**src/rtl/clk_en_divider_bank_if.sv**
```systemverilog
// ---------------------------------------------------------------------------
// clk_en_divider_bank_if
//   Configuration bus for the clock-enable divider bank.
//   Signals:
//     wr_en     one-cycle config write strobe
//     wr_ch     target channel of the write
//     wr_div    divisor to program (0 behaves as 1)
//     wr_ena    channel enable value carried by the write
//     wr_casc   cascade select value carried by the write (ignored for ch 0)
//     sync_clr  restart every channel in phase
//   Modports:
//     master    drives the bus (configuration source / testbench)
//     slave     receives the bus (divider bank)
// ---------------------------------------------------------------------------
interface clk_en_divider_bank_if #(
   parameter int NUM_CH = 4,
   parameter int CNT_W  = 17
);
   localparam int CH_W = (NUM_CH > 1) ? $clog2(NUM_CH) : 1;

   logic             wr_en;
   logic [CH_W-1:0]  wr_ch;
   logic [CNT_W-1:0] wr_div;
   logic             wr_ena;
   logic             wr_casc;
   logic             sync_clr;

   modport master (
      output wr_en, wr_ch, wr_div, wr_ena, wr_casc, sync_clr
   );

   modport slave (
      input  wr_en, wr_ch, wr_div, wr_ena, wr_casc, sync_clr
   );
endinterface

```
**src/rtl/clk_en_divider_bank.sv**
```systemverilog
// ---------------------------------------------------------------------------
// clk_en_divider_bank
//   Bank of NUM_CH independent, runtime-programmable clock-enable dividers
//   running entirely on the system clock. Each channel produces a one-cycle
//   tick per period and a 50%-duty square-wave enable. Channel i may count
//   ticks of channel i-1 (cascade) to reach large division ratios.
//   Ports:
//     clk     system clock, rising edge
//     rst     asynchronous active-low reset
//     cfg     configuration bus (slave modport): write strobe, channel,
//             divisor, enable, cascade select, sync_clr
//     tick_o  per-channel one-cycle pulse, registered
//     sq_o    per-channel square wave toggling on each tick, registered
// ---------------------------------------------------------------------------
module clk_en_divider_bank #(
   parameter int NUM_CH  = 4,
   parameter int CNT_W   = 17,
   parameter int DEF_DIV = 100000
) (
   input  logic                      clk,
   input  logic                      rst,
   clk_en_divider_bank_if.slave      cfg,
   output logic [NUM_CH-1:0]         tick_o,
   output logic [NUM_CH-1:0]         sq_o
);
   localparam int               CH_W      = (NUM_CH > 1) ? $clog2(NUM_CH) : 1;
   localparam logic [CNT_W-1:0] DEF_DIV_C = CNT_W'(DEF_DIV);
   localparam logic [CNT_W-1:0] ZERO_C    = {CNT_W{1'b0}};
   localparam logic [CNT_W-1:0] ONE_C     = CNT_W'(1);

   // Flop outputs of all channels gathered into vectors; the cascade source
   // of channel i is the registered tick of channel i-1.
   logic [NUM_CH-1:0] tick_s;
   logic [NUM_CH-1:0] sq_s;

   assign tick_o = tick_s;
   assign sq_o   = sq_s;

   for (genvar gi = 0; gi < NUM_CH; gi++) begin : g_ch
      localparam bit HAS_SRC_C = (gi > 0);

      logic [CNT_W-1:0] cnt_q,  cnt_d;
      logic [CNT_W-1:0] act_q,  act_d;
      logic [CNT_W-1:0] pend_q, pend_d;
      logic             en_q,   en_d;
      logic             casc_q, casc_d;
      logic             tick_q, tick_d;
      logic             sq_q,   sq_d;
      logic [CNT_W-1:0] new_div_s;
      logic             wr_hit_s;
      logic             src_tick_s;
      logic             adv_s;
      logic             terminal_s;

      if (HAS_SRC_C) begin : g_src
         assign src_tick_s = tick_s[gi-1];
      end else begin : g_nosrc
         assign src_tick_s = 1'b0;
      end

      // An out-of-range wr_ch never matches any channel index, so it is dropped.
      assign wr_hit_s   = cfg.wr_en && (cfg.wr_ch == CH_W'(gi));
      assign new_div_s  = (cfg.wr_div == ZERO_C) ? ONE_C : cfg.wr_div;
      assign adv_s      = en_q && (casc_q ? src_tick_s : 1'b1);
      // act_q is never zero, so act_q-1 cannot wrap.
      assign terminal_s = (cnt_q == (act_q - ONE_C));

      // Next-state: config capture, then sync_clr > enable-edge write > advance.
      always_comb begin
         cnt_d  = cnt_q;
         act_d  = act_q;
         pend_d = pend_q;
         en_d   = en_q;
         casc_d = casc_q;
         tick_d = 1'b0;
         sq_d   = sq_q;

         if (wr_hit_s) begin
            pend_d = new_div_s;
            en_d   = cfg.wr_ena;
            casc_d = HAS_SRC_C ? cfg.wr_casc : 1'b0;
         end else begin
            pend_d = pend_q;
            en_d   = en_q;
            casc_d = casc_q;
         end

         if (cfg.sync_clr) begin
            // pend_d already reflects a same-cycle write to this channel.
            cnt_d  = ZERO_C;
            tick_d = 1'b0;
            sq_d   = 1'b0;
            act_d  = pend_d;
         end else if (wr_hit_s && !(en_q && cfg.wr_ena)) begin
            // Enable edge or write to an idle channel: restart with new divisor.
            cnt_d  = ZERO_C;
            tick_d = 1'b0;
            act_d  = new_div_s;
            if (en_q) begin
               sq_d = 1'b0;
            end else begin
               sq_d = sq_q;
            end
         end else if (adv_s && terminal_s) begin
            // Period completes at the old divisor; the pending one (as it was
            // before any same-edge write) takes over from here.
            cnt_d  = ZERO_C;
            tick_d = 1'b1;
            sq_d   = ~sq_q;
            act_d  = pend_q;
         end else if (adv_s) begin
            cnt_d  = cnt_q + ONE_C;
            tick_d = 1'b0;
         end else begin
            cnt_d  = cnt_q;
            tick_d = 1'b0;
         end
      end

      // Channel state registers with asynchronous active-low reset.
      always_ff @(posedge clk or negedge rst) begin
         if (!rst) begin
            cnt_q  <= ZERO_C;
            act_q  <= DEF_DIV_C;
            pend_q <= DEF_DIV_C;
            en_q   <= 1'b0;
            casc_q <= 1'b0;
            tick_q <= 1'b0;
            sq_q   <= 1'b0;
         end else begin
            cnt_q  <= cnt_d;
            act_q  <= act_d;
            pend_q <= pend_d;
            en_q   <= en_d;
            casc_q <= casc_d;
            tick_q <= tick_d;
            sq_q   <= sq_d;
         end
      end

      assign tick_s[gi] = tick_q;
      assign sq_s[gi]   = sq_q;
   end
endmodule

```
**src/flat_wrapper.sv**
```systemverilog
// flat-port wrapper written by rule: the top's interface ports become plain ports
module clk_en_divider_bank_flat 
#(
   parameter int NUM_CH  = 4,
   parameter int CNT_W   = 17,
   parameter int DEF_DIV = 100000
)
  (clk, rst, tick_o, sq_o, cfg_wr_en, cfg_wr_ch, cfg_wr_div, cfg_wr_ena, cfg_wr_casc, cfg_sync_clr);
  clk_en_divider_bank_if #(.NUM_CH(NUM_CH), .CNT_W(CNT_W)) cfg_i ();
  input  logic clk;
  input  logic rst;
  output logic [NUM_CH-1:0] tick_o;
  output logic [NUM_CH-1:0] sq_o;
  input wire logic [$bits(cfg_i.wr_en)-1:0] cfg_wr_en;
  input wire logic [$bits(cfg_i.wr_ch)-1:0] cfg_wr_ch;
  input wire logic [$bits(cfg_i.wr_div)-1:0] cfg_wr_div;
  input wire logic [$bits(cfg_i.wr_ena)-1:0] cfg_wr_ena;
  input wire logic [$bits(cfg_i.wr_casc)-1:0] cfg_wr_casc;
  input wire logic [$bits(cfg_i.sync_clr)-1:0] cfg_sync_clr;
  assign cfg_i.wr_en = cfg_wr_en;
  assign cfg_i.wr_ch = cfg_wr_ch;
  assign cfg_i.wr_div = cfg_wr_div;
  assign cfg_i.wr_ena = cfg_wr_ena;
  assign cfg_i.wr_casc = cfg_wr_casc;
  assign cfg_i.sync_clr = cfg_sync_clr;
  clk_en_divider_bank #(.NUM_CH(NUM_CH), .CNT_W(CNT_W), .DEF_DIV(DEF_DIV)) u_core (.clk(clk), .rst(rst), .cfg(cfg_i), .tick_o(tick_o), .sq_o(sq_o));
endmodule
```
**config.mk**
```make
export PLATFORM = asap7
export DESIGN_NAME = clk_en_divider_bank_flat
export DESIGN_NICKNAME = d
export VERILOG_FILES = /design/src/rtl/clk_en_divider_bank_if.sv /design/src/rtl/clk_en_divider_bank.sv /design/src/flat_wrapper.sv
export SDC_FILE = /design/constraint.sdc
export NUM_CORES = 1
export LEC_CHECK = 0
export BUFFER_PORTS_ARGS = -buffer_cell BUFx3_ASAP7_75t_R
export CAP_MARGIN = 20
export CELL_PAD_IN_SITES_DETAIL_PLACEMENT = 1
export CELL_PAD_IN_SITES_GLOBAL_PLACEMENT = 1
export CORE_ASPECT_RATIO = 1.75
export CORE_MARGIN = 1
export CORE_UTILIZATION = 40
export CORNER = TC
export DETAILED_ROUTE_END_ITERATION = 7
export GPL_TIMING_DRIVEN = 0
export PLACE_DENSITY_LB_ADDON = 0.1
export SLEW_MARGIN = 20
export SYNTH_ARGS = -nofsm -noshare
export SYNTH_HDL_FRONTEND = slang
export SYNTH_SLANG_ARGS = --single-unit
```
**constraint.sdc**
```tcl
# times in ps, capacitances in fF
create_clock -name clk -period 660 [get_ports clk]
set_input_delay 66 -clock clk [delete_from_list [all_inputs] [get_ports clk]]
set_output_delay 66 -clock clk [all_outputs]
set_load 1 [all_outputs]
```
==> results.txt, run 1 <==
----------------------------------------------------
[STA]
  Maximum clock skew at final layout ... ~6.7 ps
  Worst Max-Slew Pin Slew ... between 200 and 250 ps
  Post-route clock period utilization ... ~70%
  Worst rel slew slack ... approximately 28%
  Maximum clock frequency ... around 2.1 GHz
  Max-slew violation count ... 0
  Setup repair after global routing missed its margin ... no
  Worst slack on hold paths ... 6.28 ps
  Time the worst path needs with I/O delays and setup ... approximately 470 ps
  Summed negative setup slack over all endpoints ... 0 ps
  Final count of negative-setup-slack endpoints ... 0
  Final Hold Viols ... 0

[Die]
  I/O pins ... 33
  Full die area ... a little over 600 sq um
  Row count ... around 110
  Floorplan core area ... 513 sq um
  Width of the die ... roughly 19 um
  Height of the die ... between 30 and 40 um
  Initial cell density of the core ... 40.3%

[Yosys]
  Async S/R FF share, synth ... between 90% and 100%
  Post-synth top area share ... about two fifths
  Post-synthesis register bit count ... ~220
  Leading area contributor after synthesis ... DFFASRHQNx1_ASAP7_75t_R
  Fraction of the yosys area taken by sequential cells ... 40.2%
  Ys flop type ... DFFASRHQNx1_ASAP7_75t_R
  Distinct cells, synth ... 33
  Mapped cell area ... around 210 sq um
  Top cells by instance count after synthesis ... 219 x DFFASRHQNx1_ASAP7_75t_R, 186 x NAND2x1_ASAP7_75t_R, 132 x OA21x2_ASAP7_75t_R
  Avg Cell Area, Syn ... 0.141 sq um
  Synthesized instance count ... approximately 1,500
  Biggest area contributors in the synthesized netlist ... DFFASRHQNx1_ASAP7_75t_R 40%, NAND2x1_ASAP7_75t_R 7.9%, OA21x2_ASAP7_75t_R 6.5%
  Cell with the most instances after synthesis ... DFFASRHQNx1_ASAP7_75t_R
  Count of warnings emitted by yosys ... 1

[Global route]
  Number of global-route vias before repair ... 14,124
  Global router's overall resource usage ... approximately 9.7%
  Maximum number of pins on one net before global-route repair ... between 70 and 80
  Congestion Overflow GR ... 0
  First-pass GRT wire length ... 7640 um

[Detailed routing]
  Routed wire length ... around 5000 um
  Initial DRC Count ... 281
  Via count ... roughly 15,000
  DRT Pass-1 Iters ... 4
  Number of vias per cell ... between 7 and 8
  Average wire per cell in the routed design ... around 2.5 um
  Number of design rule violations left after detail routing ... 0
  ANT nets after route ... 0

[Clocking]
  Clock Root Buffer ... BUFx8_ASAP7_75t_R
  Bufs on Longest Clock Path ... 3
  CTS H-Tree Depth ... 1
  TritonCTS clock tree ... built
  Number of buffers inserted during clock tree synthesis ... 14
  Later-pin clock latency in the skew report ... a little over 80 ps
  Total setup buffers inserted after CTS ... 0
  Clock Pin Slew Worst Setup and Hold Paths ... roughly 20 ps
  TritonCTS Sinks ... 219

[Finish]
  Antenna Cells ... 0
  Post-Route Utilization ... 45.2%
  Number of nets in the final layout ... 1,761
  Layout-stage area growth over the synthesis result ... 12.3%
  Layout Cells excl Fill ... 1,966
  Ratio of cells with drive above 1 in the final layout ... about a third

[Worst setup path]
  Data arrival, critical path ... ~530 ps
  CP max stage cell ... DFFASRHQNx1_ASAP7_75t_R
  Critical path required time ... between 700 and 800 ps
  Critical path capture point type ... flip-flop
  Most used cell, CP ... BUFx3_ASAP7_75t_R
  Crit start category ... flip-flop
  Largest incremental delay on the critical path ... 80 ps
  Cells on worst reg2reg path ... 9
  Critical path type ... flip-flop to flip-flop
  Worst-path fanout max ... 10
  Crit-path cells ... AND5x1 > BUFx3 > AND3x1 > XNOR2x2 > OR4x1 > OR5x1 > NAND2x1 > BUFx3 > OA21x2

[Power and ir drop]
  Leakage power ... about 160 nW
  Power density normalized to cell area ... 4360 nW/um^2
  Int Pwr ... between 0.6 and 0.7 mW
  Flop pwr share ... between 40% and 50%
  Clk network pwr share ... 30.8%
  Switch Pwr ... ~0.33 mW
  Gate power share ... around 29%
  Worst IR drop on VDD ... between 0.0015 and 0.002 V
  Post-layout total power ... about 1.0 mW
  Switching Share ... 33.0%

[Place]
  Post-DP HPWL ... ~3700 um
  Dpl cells ... a little under 2,000
  Input/output buffers ... 26
  Placer Congestion ... between 0.5 and 0.6

[Outcome]
  Outcome ... complete, no violations

[Min path]
  Worst hold stages ... 2
  Path category of the worst min-delay check ... primary input to flip-flop

[Run]
  Number of maximum-capacitance violations ... 0

----------------------------------------------------
## stage by stage
step	setup slack, ps	cell area, sq um
after detailed placement	201	226
after CTS	192	232
after global placement	118	225
after floorplan	244	216
final	194	232
after global routing	180	232
## sequential cells by signal, summed over array words and instances (netlist names)
| register | count |
|---|---|
| u_core.g_ch.sq_q | 4 |
| u_core.g_ch.cnt_q | 68 |
| u_core.g_ch.tick_q | 4 |
| u_core.g_ch.en_q | 4 |
| u_core.g_ch.pend_q | 68 |
| u_core.g_ch.casc_q | 3 |
| u_core.g_ch.act_q | 68 |
## worst paths after layout
check                                          from                       end  slack [ps]
setup / recovery            u_core.g_ch[3].act_q[1]  u_core.g_ch[3].act_q[15]         194
hold / removal                          cfg_wr_casc     u_core.g_ch[1].casc_q           6
setup reg to reg            u_core.g_ch[3].act_q[1]  u_core.g_ch[3].act_q[15]         194
hold reg to reg            u_core.g_ch[0].pend_q[0]  u_core.g_ch[0].pend_q[0]          71
max in group asynchronous                       rst  u_core.g_ch[3].pend_q[9]         372
min in group asynchronous                       rst  u_core.g_ch[1].cnt_q[15]          13
## layer usage
layer | track usage (%) | wire [um] | up-vias
M6 | 0 | 0 | 0
M4 | 1.03 | 207 | 53
M3 | 23.9 | 2910 | 426
M2 | 19.4 | 1710 | 8578
M7 | 0 | 0 | -
M5 | 1.70 | 102 | 0
M1 | - | - | 5443
## cells in the final DEF, fill, tap and decap left out, types with 66 or more instances in the layout
cell type,n
BUFx2_ASAP7_75t_R,100
INVx1_ASAP7_75t_R,114
OR3x1_ASAP7_75t_R,78
AND3x1_ASAP7_75t_R,94
OA21x2_ASAP7_75t_R,132
TIEHIx1_ASAP7_75t_R,219
AO21x1_ASAP7_75t_R,86
DFFASRHQNx1_ASAP7_75t_R,219
OA211x2_ASAP7_75t_R,76
XNOR2x2_ASAP7_75t_R,66
NAND2x1_ASAP7_75t_R,186
## kinds of logic (layout without fill, tap and decap cells)
logic type             Yosys count  after routing  synth area share (%)
buffers and inverters          218            274                  6.14
flip-flops                     219            219                  40.2
XOR/XNOR                       110            110                  8.53
AND/OR/NAND/NOR                534            534                  23.9
other                            1            219                0.0212
AO/OA/AOI/OAI                  388            388                  21.2
## worst max-delay path: cells and delay by family, from the launching register on
| family | cells | cell delay, ps |
|---|---|---|
| buf+inv | 2 | 70 |
| compound gates | 1 | 26 |
| flops | 1 | 80 |
| simple gates | 5 | 230 |
| xor+xnor | 1 | 35 |
## power groups by stage
stage / clock [mW] / combinational (mW) / sequential (mW)
after global placement: 0 / 0.283 / 0.418
after global routing: 0.327 / 0.304 / 0.415
after CTS: 0.317 / 0.291 / 0.411
after detailed placement: 0 / 0.289 / 0.418
final: 0.312 / 0.290 / 0.411
after floorplan: 0 / 0.246 / 0.410
## layout make-up
type,count,area (sq um)
inverter,114,4.99
tie,219,9.58
sequential,219,83.0
clock inverter,4,0.335
tap,222,6.47
multi-input combinational,1032,111
buffer,104,7.71
timing repair buffer,32,3.92
fill,3278,281
clock buffer,20,5.10
## what timing repair did
action / 4_1_cts / 5_1_grt
resized for setup: 0 / 0
hold buffers: 3 / 0
endpoints found under the hold margin: 36 / 0
No activity file was read; power rests on OpenSTA's default activity.
==> run 2: changes to the inputs <==
- ABC_AREA: default -> 1
- clock period: 660 -> 430 ps (I/O delays scaled with it)
==> results.txt, run 2 <==
----------------------------------------------------
[Yosys]
  Async S/R FF share, synth ... 100%
  Mapped cell area ... 239 sq um
  Post-synth top area share ... a little over a third
  Avg Cell Area, Syn ... between 0.1 and 0.15 sq um
  Fraction of the yosys area taken by sequential cells ... between 30% and 40%
  Count of warnings emitted by yosys ... 1
  Ys flop type ... DFFASRHQNx1_ASAP7_75t_R
  Cell with the most instances after synthesis ... NAND2x1_ASAP7_75t_R
  Top cells by instance count after synthesis ... 286 x NAND2x1_ASAP7_75t_R, 221 x NOR2x1_ASAP7_75t_R, 219 x DFFASRHQNx1_ASAP7_75t_R
  Distinct cells, synth ... 42
  Leading area contributor after synthesis ... DFFASRHQNx1_ASAP7_75t_R
  Biggest area contributors in the synthesized netlist ... DFFASRHQNx1_ASAP7_75t_R 35%, NAND2x1_ASAP7_75t_R 10%, NOR2x1_ASAP7_75t_R 8.1%
  Synthesized instance count ... ~1,800
  Post-synthesis register bit count ... about 220

[STA]
  Max-slew violation count ... 0
  Final count of negative-setup-slack endpoints ... 0
  Worst rel slew slack ... 39.4%
  Maximum clock frequency ... 2.42 GHz
  Summed negative setup slack over all endpoints ... 0 ps
  Time the worst path needs with I/O delays and setup ... between 400 and 500 ps
  Maximum clock skew at final layout ... 8.69 ps
  Post-route clock period utilization ... 96.1%
  Final Hold Viols ... 0
  Worst Max-Slew Pin Slew ... between 150 and 200 ps

[Worst setup path]
  Source of the critical timing path ... u_core.g_ch[1].act_q[4]
  Worst r2r dst ... u_core.g_ch[1].act_q[15]
  Crit-path cells ... AND2x4 > AND2x4 > NAND2x2 > NOR2x2 > BUFx6f > AND3x1 > XOR2x2 > AND2x4 > INVx1 > NOR3x2 > BUFx4f > OAI21x1 > NAND2x2
  CP max stage cell ... DFFASRHQNx1_ASAP7_75t_R
  Crit start category ... flip-flop
  WP depth ... 13
  Largest incremental delay on the critical path ... about 75 ps
  Cells on worst reg2reg path ... 13
  Worst-path fanout max ... 10
  Data arrival, critical path ... ~480 ps
  Critical path capture point type ... flip-flop
  Critical path required time ... about 500 ps
  Critical path type ... flip-flop to flip-flop
  CP endpoint ... u_core.g_ch[1].act_q[15]
  Count of buffer and inverter cells on the critical path ... 3
  Reg-to-reg critical path startpoint ... u_core.g_ch[1].act_q[4]
  Cell family with the largest share of critical-path delay ... simple AND/OR/NAND/NOR gates
  Most used cell, CP ... AND2x4_ASAP7_75t_R
  Setup slack of the worst register-to-register path ... about 17 ps

[Clocking]
  Bufs on Longest Clock Path ... 3
  TritonCTS clock tree ... built
  Clock Root Buffer ... BUFx8_ASAP7_75t_R
  CTS H-Tree Depth ... 1
  TritonCTS Sinks ... between 200 and 250
  Later-pin clock latency in the skew report ... roughly 85 ps
  Clock Pin Slew Worst Setup and Hold Paths ... approximately 19 ps
  Number of buffers inserted during clock tree synthesis ... 14

[Place]
  Post-DP HPWL ... between 4000 and 5000 um
  Input/output buffers ... 15
  Placer Congestion ... around 0.56
  Dpl cells ... roughly 2,300

[Global route]
  First-pass GRT wire length ... slightly above 8000 um
  Layer with the highest usage ... M3
  Number of global-route vias before repair ... 15,335
  M2 demand-to-capacity share in global routing ... between 10% and 20%
  Routing usage on M4 ... 1.00%
  Congestion Overflow GR ... 0
  Global router's overall resource usage ... just over 9%
  Fraction of M3 tracks used by global routing ... between 20 and 25%
  Maximum number of pins on one net before global-route repair ... 83

[Power and ir drop]
  Leakage power ... 184 nW
  Worst IR drop on VDD ... approximately 0.0033 V
  Power density normalized to cell area ... roughly 6900 nW/um^2
  Post-layout total power ... 1.87 mW

[Finish]
  Leading registers by flop count ... u_core.g_ch.act_q x68, u_core.g_ch.cnt_q x68, u_core.g_ch.pend_q x68
  Layout Cells excl Fill ... roughly 2,400
  Layout filler cell count ... 3,854
  Layout-stage area growth over the synthesis result ... 13.0%
  Most frequent cells in the layout ... 285 x NAND2x1_ASAP7_75t_R, 221 x NOR2x1_ASAP7_75t_R, 219 x DFFASRHQNx1_ASAP7_75t_R, 219 x TIEHIx1_ASAP7_75t_R, 196 x AO21x1_ASAP7_75t_R
  Antenna Cells ... 0
  Leading cell type in the layout, fill and taps excluded ... NAND2x1_ASAP7_75t_R
  Ratio of cells with drive above 1 in the final layout ... about a quarter
  Number of nets in the final layout ... about 2,200

[Die]
  Width of the die ... between 20 and 25 um
  Row count ... approximately 120
  Floorplan core area ... between 500 and 600 sq um
  I/O pins ... 33
  Height of the die ... approximately 34 um
  Full die area ... between 700 and 800 sq um
  Initial cell density of the core ... between 40% and 50%

[Detailed routing]
  Initial DRC Count ... 212
  Routed M2 length ... ~1900 um
  DR WL M3 ... between 3000 and 4000 um
  DRT Pass-1 Iters ... 5
  M4 routed WL ... around 180 um
  Routed wire length ... about 5300 um
  Via count ... between 15,000 and 20,000
  Average wire per cell in the routed design ... around 2.2 um
  Number of design rule violations left after detail routing ... 0
  Number of vias per cell ... approximately 6.5
  ANT nets after route ... 0

[Run]
  Number of maximum-capacitance violations ... 0

[Min path]
  Path category of the worst min-delay check ... primary input to flip-flop

[Outcome]
  Outcome ... complete, no violations

----------------------------------------------------
run 2: changes by cell type after synthesis, moves of 32 or more:
cell                 delta
AND2x2_ASAP7_75t_R     +32
AND3x1_ASAP7_75t_R     -44
AO21x1_ASAP7_75t_R    +110
INVx1_ASAP7_75t_R      +80
NAND2x1_ASAP7_75t_R   +100
NAND2x2_ASAP7_75t_R    +55
NOR2x1_ASAP7_75t_R    +194
OA211x2_ASAP7_75t_R    -44
OA21x2_ASAP7_75t_R    -129
OAI21x1_ASAP7_75t_R    +47
OR3x1_ASAP7_75t_R      -64
XNOR2x2_ASAP7_75t_R    -39
run 2: routing by layer:
layer  vias to the layer above  part of all wire [%]
M7                           -                     0
M4                          54                   3.3
M6                           0                     0
M5                           0                   1.3
M3                         337                    60
M1                        6125                     -
M2                        8983                    35
run 2: timing repair:
| item | in CTS | in global routing |
|---|---|---|
| endpoints found under the setup margin | 90 | 98 |
| hold buffers | 15 | 0 |
| cloned | 0 | 0 |
| gates resized for setup | 6 | 7 |
| endpoints found under the hold margin | 109 | 0 |
| setup buffers | 16 | 35 |
| pin swaps | 7 | 7 |
run 2: worst min-delay path by stage:
stage	to	cells after the start	slack (ps)	from
final	u_core.g_ch[1].casc_q	3	3	cfg_wr_casc
after global routing	u_core.g_ch[1].casc_q	3	0.004	cfg_wr_casc
after CTS	u_core.g_ch[0].pend_q[5]	2	0.3	cfg_wr_div[5]
after detailed placement	u_core.g_ch[2].act_q[15]	1	67	u_core.g_ch[2].act_q[15]
after global placement	u_core.g_ch[2].act_q[15]	1	67	u_core.g_ch[2].act_q[15]
after floorplan	u_core.g_ch[0].act_q[10]	0	16	rst
run 2: kinds of logic after synthesis:
group	share of synthesized area, %
buffers and inverters	7.32
flip-flops	34.7
AND/OR/NAND/NOR	35.6
XOR/XNOR	7.02
AO/OA/AOI/OAI	15.3
other	0.0183
run 2: layout make-up:
type	count	area, sq um	area share (%)
plain buffers	100	8.78	3.25
clock inverters	6	0.539	0.200
repair buffers	84	8.59	3.18
multi-input cells	1288	139	51.4
flip-flops and latches	219	83.0	30.7
tie cells	219	9.58	3.55
well taps	238	6.94	2.57
inverters	201	9.00	3.33
clock buffers	18	4.69	1.74
run 2: worst reg2reg max path, stage delays in order (launching register included):
cell,delay (ps)
DFFASRHQNx1_ASAP7_75t_R,75
AND2x4_ASAP7_75t_R,32
AND2x4_ASAP7_75t_R,21
NAND2x2_ASAP7_75t_R,21
NOR2x2_ASAP7_75t_R,16
BUFx6f_ASAP7_75t_R,26
AND3x1_ASAP7_75t_R,20
XOR2x2_ASAP7_75t_R,36
AND2x4_ASAP7_75t_R,23
INVx1_ASAP7_75t_R,19
NOR3x2_ASAP7_75t_R,34
BUFx4f_ASAP7_75t_R,39
OAI21x1_ASAP7_75t_R,18
NAND2x2_ASAP7_75t_R,15
run 2: power breakdown:
group | leakage, nW | switching, mW | internal [mW]
registers | 35.2 | 0.0741 | 0.533
logic | 141 | 0.439 | 0.354
clock network | 7.87 | 0.231 | 0.235
total | 184 | 0.744 | 1.12
run 2: stage by stage:
stage	utilization [%]	setup slack (ps)	area, sq um	hold slack [ps]
after floorplan	-	18.5	249	16.3
after global routing	45.6	-1.33	270	0.00428
after CTS	45.1	-0.377	267	0.311
after global placement	43.4	-102	257	66.9
after detailed placement	43.7	-38.2	258	66.8
final	45.6	16.9	270	3.15
